--- config.mk ---
export PLATFORM = ihp-sg13g2
export DESIGN_NAME = issue_queue
export DESIGN_NICKNAME = d
export VERILOG_FILES = /design/src/rtl/issue_queue.sv
export SDC_FILE = /design/constraint.sdc
export NUM_CORES = 2
export LEC_CHECK = 0
export BUFFER_PORTS_ARGS = -buffer_cell sg13g2_buf_4
export CELL_PAD_IN_SITES_DETAIL_PLACEMENT = 1
export CELL_PAD_IN_SITES_GLOBAL_PLACEMENT = 2
export CORE_UTILIZATION = 25
export CTS_CLUSTER_SIZE = 6
export DETAILED_ROUTE_END_ITERATION = 16
export PLACE_DENSITY = 0.61
export RECOVER_POWER = 50
export SLEW_MARGIN = 10
export SYNTH_ARGS = -nofsm -noshare
export SYNTH_HDL_FRONTEND = slang
export SYNTH_SLANG_ARGS = --single-unit
--- constraint.sdc ---
create_clock -name clk_i -period 5.8 [get_ports clk_i]
set_clock_uncertainty 0.2 [all_clocks]
set_input_delay 0.29 -clock clk_i [delete_from_list [all_inputs] [get_ports clk_i]]
set_output_delay 0.29 -clock clk_i [all_outputs]
set_load 0.01 [all_outputs]
--- src/rtl/issue_queue.sv ---
// Collapsing issue queue with busy-table wakeup and oldest-ready select.
// Optional same-cycle rename-to-issue bypass: define IQ_BYPASS_EN.

package issue_queue_pkg;
  parameter int unsigned NumPhysReg = 128;
  parameter int unsigned NumFu      = 4;
  parameter int unsigned PregW      = $clog2(NumPhysReg);
  parameter int unsigned FuW        = $clog2(NumFu);
  parameter int unsigned RobW       = 6;
  parameter int unsigned SbW        = 4;
  parameter int unsigned BrW        = 4;

  typedef struct packed {
    logic             is_wfs;
    logic [RobW-1:0]  rob_dest;
    logic [SbW-1:0]   sb_dest;
    logic [BrW-1:0]   branch_speculation;
    logic [FuW-1:0]   func_unit;
    logic             w_v;
    logic [PregW-1:0] dest_id;
    logic [PregW-1:0] source_1;
    logic [31:0]      source2_imm;
    logic             imm;
  } renamed_instruction_t;

  localparam int unsigned RENAMED_INSTRUCTION_WIDTH = $bits(renamed_instruction_t);
endpackage

module issue_queue
  import issue_queue_pkg::*;
#(
  parameter int unsigned IQ_ENTRY     = 8,
  parameter int unsigned NUM_PHYS_REG = NumPhysReg,
  parameter int unsigned NUM_FU       = NumFu,
  parameter int unsigned PREG_W       = $clog2(NUM_PHYS_REG)
) (
  input  logic                 clk_i,
  input  logic                 reset_n_i,
  input  renamed_instruction_t renamed_i,
  input  logic                 renamed_v_i,
  output logic                 issue_rename_ready_o,
  output renamed_instruction_t issue_o,
  output logic                 issue_v_o,
  input  logic [NUM_FU-1:0]    fu_ready_i,
  input  logic                 wb_v_i,
  input  logic [PREG_W-1:0]    wb_preg_i,
  input  logic                 flush_i
);

  localparam int unsigned CntW = $clog2(IQ_ENTRY) + 1;
  localparam int unsigned IdxW = $clog2(IQ_ENTRY);

  renamed_instruction_t    entry_q [IQ_ENTRY];
  renamed_instruction_t    entry_d [IQ_ENTRY];
  logic [IQ_ENTRY-1:0]     s1_rdy_q, s1_rdy_d;
  logic [IQ_ENTRY-1:0]     s2_rdy_q, s2_rdy_d;
  logic [CntW-1:0]         count_q, count_d;
  logic [NUM_PHYS_REG-1:0] busy_q, busy_d;

  logic                    run;
  logic                    ins_s1, ins_s2;
  logic [IQ_ENTRY-1:0]     cand;
  logic                    any_cand;
  logic [IdxW-1:0]         sel_idx;
  logic                    found;
  logic                    q_issue;
  logic                    accept;
  logic                    bypass;
  logic                    enq;
  logic [CntW-1:0]         ins_idx;
  logic [PREG_W-1:0]       ins_src2;

  // Readiness of the incoming instruction, including a same-cycle writeback.
  always_comb begin
    ins_src2 = renamed_i.source2_imm[PREG_W-1:0];
    ins_s1   = !busy_q[renamed_i.source_1] || (wb_v_i && (wb_preg_i == renamed_i.source_1));
    ins_s2   = renamed_i.imm || !busy_q[ins_src2] || (wb_v_i && (wb_preg_i == ins_src2));
  end

  always_comb begin
    cand = '0;
    for (int i = 0; i < IQ_ENTRY; i++) begin
      cand[i] = (CntW'(i) < count_q) && s1_rdy_q[i] && s2_rdy_q[i] &&
                fu_ready_i[entry_q[i].func_unit];
    end
    any_cand = |cand;
  end

  // Lowest index is oldest.
  always_comb begin
    sel_idx = '0;
    found   = 1'b0;
    for (int i = 0; i < IQ_ENTRY; i++) begin
      if (cand[i] && !found) begin
        found   = 1'b1;
        sel_idx = IdxW'(i);
      end
    end
  end

  always_comb begin
    run                  = reset_n_i && !flush_i;
    q_issue              = run && any_cand;
    issue_rename_ready_o = run && (count_q != CntW'(IQ_ENTRY));
    accept               = renamed_v_i && issue_rename_ready_o;
`ifdef IQ_BYPASS_EN
    bypass = accept && !any_cand && ins_s1 && ins_s2 && fu_ready_i[renamed_i.func_unit];
`else
    bypass = 1'b0;
`endif
    enq       = accept && !bypass;
    issue_v_o = q_issue || bypass;
    issue_o   = bypass ? renamed_i : entry_q[sel_idx];
  end

  always_comb begin
    int unsigned src;
    ins_idx = count_q - CntW'(q_issue);
    for (int i = 0; i < IQ_ENTRY; i++) begin
      src = (q_issue && (CntW'(i) >= CntW'(sel_idx))) ? i + 1 : i;
      if (src < IQ_ENTRY) begin
        entry_d[i]  = entry_q[src];
        s1_rdy_d[i] = s1_rdy_q[src] ||
                      (wb_v_i && (entry_q[src].source_1 == wb_preg_i));
        s2_rdy_d[i] = s2_rdy_q[src] ||
                      (wb_v_i && !entry_q[src].imm &&
                       (entry_q[src].source2_imm[PREG_W-1:0] == wb_preg_i));
      end else begin
        entry_d[i]  = entry_q[i];
        s1_rdy_d[i] = 1'b0;
        s2_rdy_d[i] = 1'b0;
      end
    end
    if (enq) begin
      entry_d[ins_idx[IdxW-1:0]]  = renamed_i;
      s1_rdy_d[ins_idx[IdxW-1:0]] = ins_s1;
      s2_rdy_d[ins_idx[IdxW-1:0]] = ins_s2;
    end
    count_d = count_q + CntW'(enq) - CntW'(q_issue);

    // Clear before set so a same-cycle reallocation of the register stays busy.
    busy_d = busy_q;
    if (wb_v_i) busy_d[wb_preg_i] = 1'b0;
    if (accept && renamed_i.w_v) busy_d[renamed_i.dest_id] = 1'b1;

    if (flush_i) begin
      count_d = '0;
      busy_d  = '0;
    end
  end

  always_ff @(posedge clk_i) begin
    if (!reset_n_i) begin
      count_q  <= '0;
      busy_q   <= '0;
      s1_rdy_q <= '0;
      s2_rdy_q <= '0;
    end else begin
      count_q  <= count_d;
      busy_q   <= busy_d;
      s1_rdy_q <= s1_rdy_d;
      s2_rdy_q <= s2_rdy_d;
    end
  end

  // Payload needs no reset; validity comes from count_q.
  always_ff @(posedge clk_i) begin
    for (int i = 0; i < IQ_ENTRY; i++) begin
      entry_q[i] <= entry_d[i];
    end
  end

endmodule
==> results.tsv <==
metric	value	unit
outcome	finished with violations	
failing checks	max-fanout violations	
Post-CTS Setup Inserts	0	
Crit Path Class	reg -> reg	
DPL Wire Length	158700	um
max-fanout violation count	1	
Register-to-Register Path Depth	10	
fin. max-slew vios	0	
sequential-to-total area share from yosys stat	0.4348	
die width	583.7	um
share of post-route cells with drive strength above 1	0.05690	
Area Overhead vs Synth	14.90	%
wire per inst	41.89	um
DR WL Metal3	98100	um
full die area	340700	um2
vias in the first global route	33860	
Antenna Nets Post-Route	0	
Post-Layout Inst Area	86480	um2
Metal4 WL post-DR	2064	um
CTS tree	done	
First DRT Iteration DRCs	1339	
critical path arrival	4080	ps
DR vias/cell	6.274	
CP Launch Type	flop	
HP Start	busy_q[100]$_SDFF_PP0_	
die height	583.7	um
Synth area leader	dfrbpq_1	
Syn Std Cell Area	75260	um2
final setup fails	0	
Yosys warnings	1	
# IOs	148	
TritonRoute pass-1 iters	4	
worst slew pin tran	1255	ps
Peak VDD IR	0.009206	V
largest net degree at the start of global routing	17	
worst endpoint required time	5840	ps
port bufs	147	
Slew headroom	0.4993	
initial antenna violation count	3	
Hold Path Stages	2	
GPL Wtd Cong	0.4711	
cell leakage power	13360	nW
Initial Utilization	0.2522	
Critical R2R Launch	entry_q[3][49]$_DFF_P_	
Worst R2R End	entry_q[7][14]$_DFF_P_	
first-pass GRT wire length	295700	um
Metal2 wire length	105900	um
Final Net Count	5003	
max capacitance violation total	0	
Max Root-Sink Buffers	3	
upper clock frequency limit	247.8	MHz
GRT Util Overall	0.07668	
Yosys top cell area share	0.4348	
total power	0.01238	W
RSZ-0062 raised after global routing	false	
dpl ws	1944	ps
CP endpoint kind	flop	
row cnt	144	
Worst-Skew Late Latency	390	ps
Syn Inst Count	4036	
total grt overflow	0	
Clock transition at path regs	30	ps
clock root cell	buf_16	
Endpoint, Worst Hold	busy_q[100]$_SDFF_PP0_	
class of the worst hold path	reg -> reg	
DP Area	79650	um2
PwrDens	143.1	nW/um2
Fillers	20930	
CP max FO	7	
vias after detailed routing	30880	
hold slack	119.1	ps
final wirelength	206200	um
core area	298400	um2
final worst slack	1764	ps
H-tree depth	4	
final hold vios	0	
R2R Setup Slk	1760	ps
CTS Buf Count	129	
largest cells by area after synthesis	dfrbpq_1, mux2_1, a21oi_1	
mean post-synth cell area	18.65	um2
Final Critical Period	4036	ps
n_taps	0	
setup TNS	0	ps
Yosys cell types	36	
Sink Count	668	
Residual DRC	0	
final worst path period share	0.6958	
number of synthesized register bits	668	
[cell usage in the layout, fill, tap and decap left out, drive strengths merged]
cell	netlist	routed
o21ai	201	201
and3	2	2
buf	541	697
tiehi	1	668
a21oi	416	416
or4	3	3
xnor2	82	82
mux4	84	84
a22oi	94	94
or2	6	6
nand3b	6	6
dfrbpq	668	668
and2	56	56
nor4	20	20
mux2	949	949
nand3	40	40
nand2b	47	47
antennanp	0	1
and4	8	8
nand2	400	400
or3	2	2
inv	31	32
nor2b	56	56
xor2	52	52
a21o	5	5
nor2	165	165
nand4	32	32
dlygate4sd3	0	61
nor3	33	33
a221oi	36	36
[where the power goes]
part | switching (W) | internal (W) | total [W]
combinational | 0.000466 | 0.000461 | 0.000928
sequential | 0.0000879 | 0.00648 | 0.00657
clock | 0.00165 | 0.00322 | 0.00488
total | 0.00220 | 0.0102 | 0.0124
[routing by layer]
metal / GRT usage / vias up / share of wire
Metal5: 0 / - / 0.00028
Metal4: 0.00007207 / 6 / 0.010
Metal3: 0.1330 / 299 / 0.48
Metal2: 0.1769 / 14700 / 0.51
Metal1: - / 15870 / -
[critical path, stage by stage (launching register included)]
cell,delay [ps]
dfrbpq_1,240
mux4_1,270
and4_1,120
a21oi_1,280
nand4_1,400
nand2_1,210
inv_1,230
nor4_1,1020
buf_1,440
buf_1,270
mux2_1,210
[sequential cells by signal (all words and copies together) (netlist names)]
name,count
busy_q,128
count_q,4
s1_rdy_q,8
entry_q,520
s2_rdy_q,8
[synthesized netlist by cell type]
| cell | count |
|---|---|
| tiehi | 1 |
| nor3_2 | 1 |
| nand2_1 | 398 |
| inv_4 | 1 |
| or2_1 | 6 |
| xor2_1 | 52 |
| nand3b_1 | 6 |
| buf_4 | 48 |
| a22oi_1 | 94 |
| o21ai_1 | 201 |
| mux2_1 | 949 |
| a21oi_2 | 1 |
| xnor2_1 | 82 |
| mux4_1 | 84 |
| dfrbpq_1 | 668 |
| or3_1 | 2 |
| nand2b_1 | 47 |
| nand4_1 | 32 |
| and3_1 | 2 |
| buf_16 | 14 |
| a21o_1 | 5 |
| and4_1 | 8 |
| nor2b_1 | 56 |
| nor2_1 | 165 |
| nor4_1 | 20 |
| and2_1 | 56 |
| or4_1 | 3 |
| nand2_2 | 2 |
| buf_8 | 37 |
| nand3_1 | 40 |
| nor3_1 | 32 |
| a21oi_1 | 415 |
| a221oi_1 | 36 |
| buf_1 | 309 |
| buf_2 | 133 |
| inv_1 | 30 |
[worst max-delay path by stage]
stage | startpoint | endpoint | depth (start not counted)
floorplan | fu_ready_i[3] | entry_q[4][35]$_DFF_P_ | 17
global placement | reset_n_i | entry_q[1][3]$_DFF_P_ | 9
detailed placement | reset_n_i | entry_q[1][4]$_DFF_P_ | 9
CTS | entry_q[1][49]$_DFF_P_ | issue_o[21] | 12
global route | entry_q[3][49]$_DFF_P_ | entry_q[6][17]$_DFF_P_ | 12
finish | entry_q[3][49]$_DFF_P_ | entry_q[7][14]$_DFF_P_ | 10
[logic make-up (layout without fill, tap and decap cells)]
| logic type | Yosys count | after routing | share of synthesized area |
|---|---|---|---|
| compound gates | 752 | 752 | 0.09578 |
| flops | 668 | 668 | 0.4348 |
| xor+xnor | 134 | 134 | 0.02584 |
| simple gates | 876 | 876 | 0.09470 |
| buf+inv | 572 | 790 | 0.07744 |
| mux | 1033 | 1033 | 0.2713 |
| other cells | 1 | 669 | 0.00009643 |
[layout make-up]
| class | count | area [um2] | share of cell area |
|---|---|---|---|
| multi-input cells | 2795 | 36690 | 0.4243 |
| clock inverters | 1 | 10.89 | 0.0001259 |
| diodes | 1 | 5.443 | 0.00006294 |
| repair buffers | 629 | 6176 | 0.07142 |
| tie cells | 668 | 4848 | 0.05606 |
| inverters | 31 | 168.7 | 0.001951 |
| clock buffers | 129 | 5851 | 0.06766 |
| flip-flops and latches | 668 | 32720 | 0.3784 |
[per-stage QoR]
stage / util / std cells
after global placement: 0.2670 / 4730
after CTS: 0.2899 / 4921
after global routing: 0.2898 / 4922
after floorplan: - / 4703
final: 0.2898 / 4922
after detailed placement: 0.2670 / 4730
[what timing repair did]
action,CTS,global route
hold buffers,61,0
endpoints found under the hold margin,385,0
resized for setup,0,0
Power figures use the tool's default switching activity.
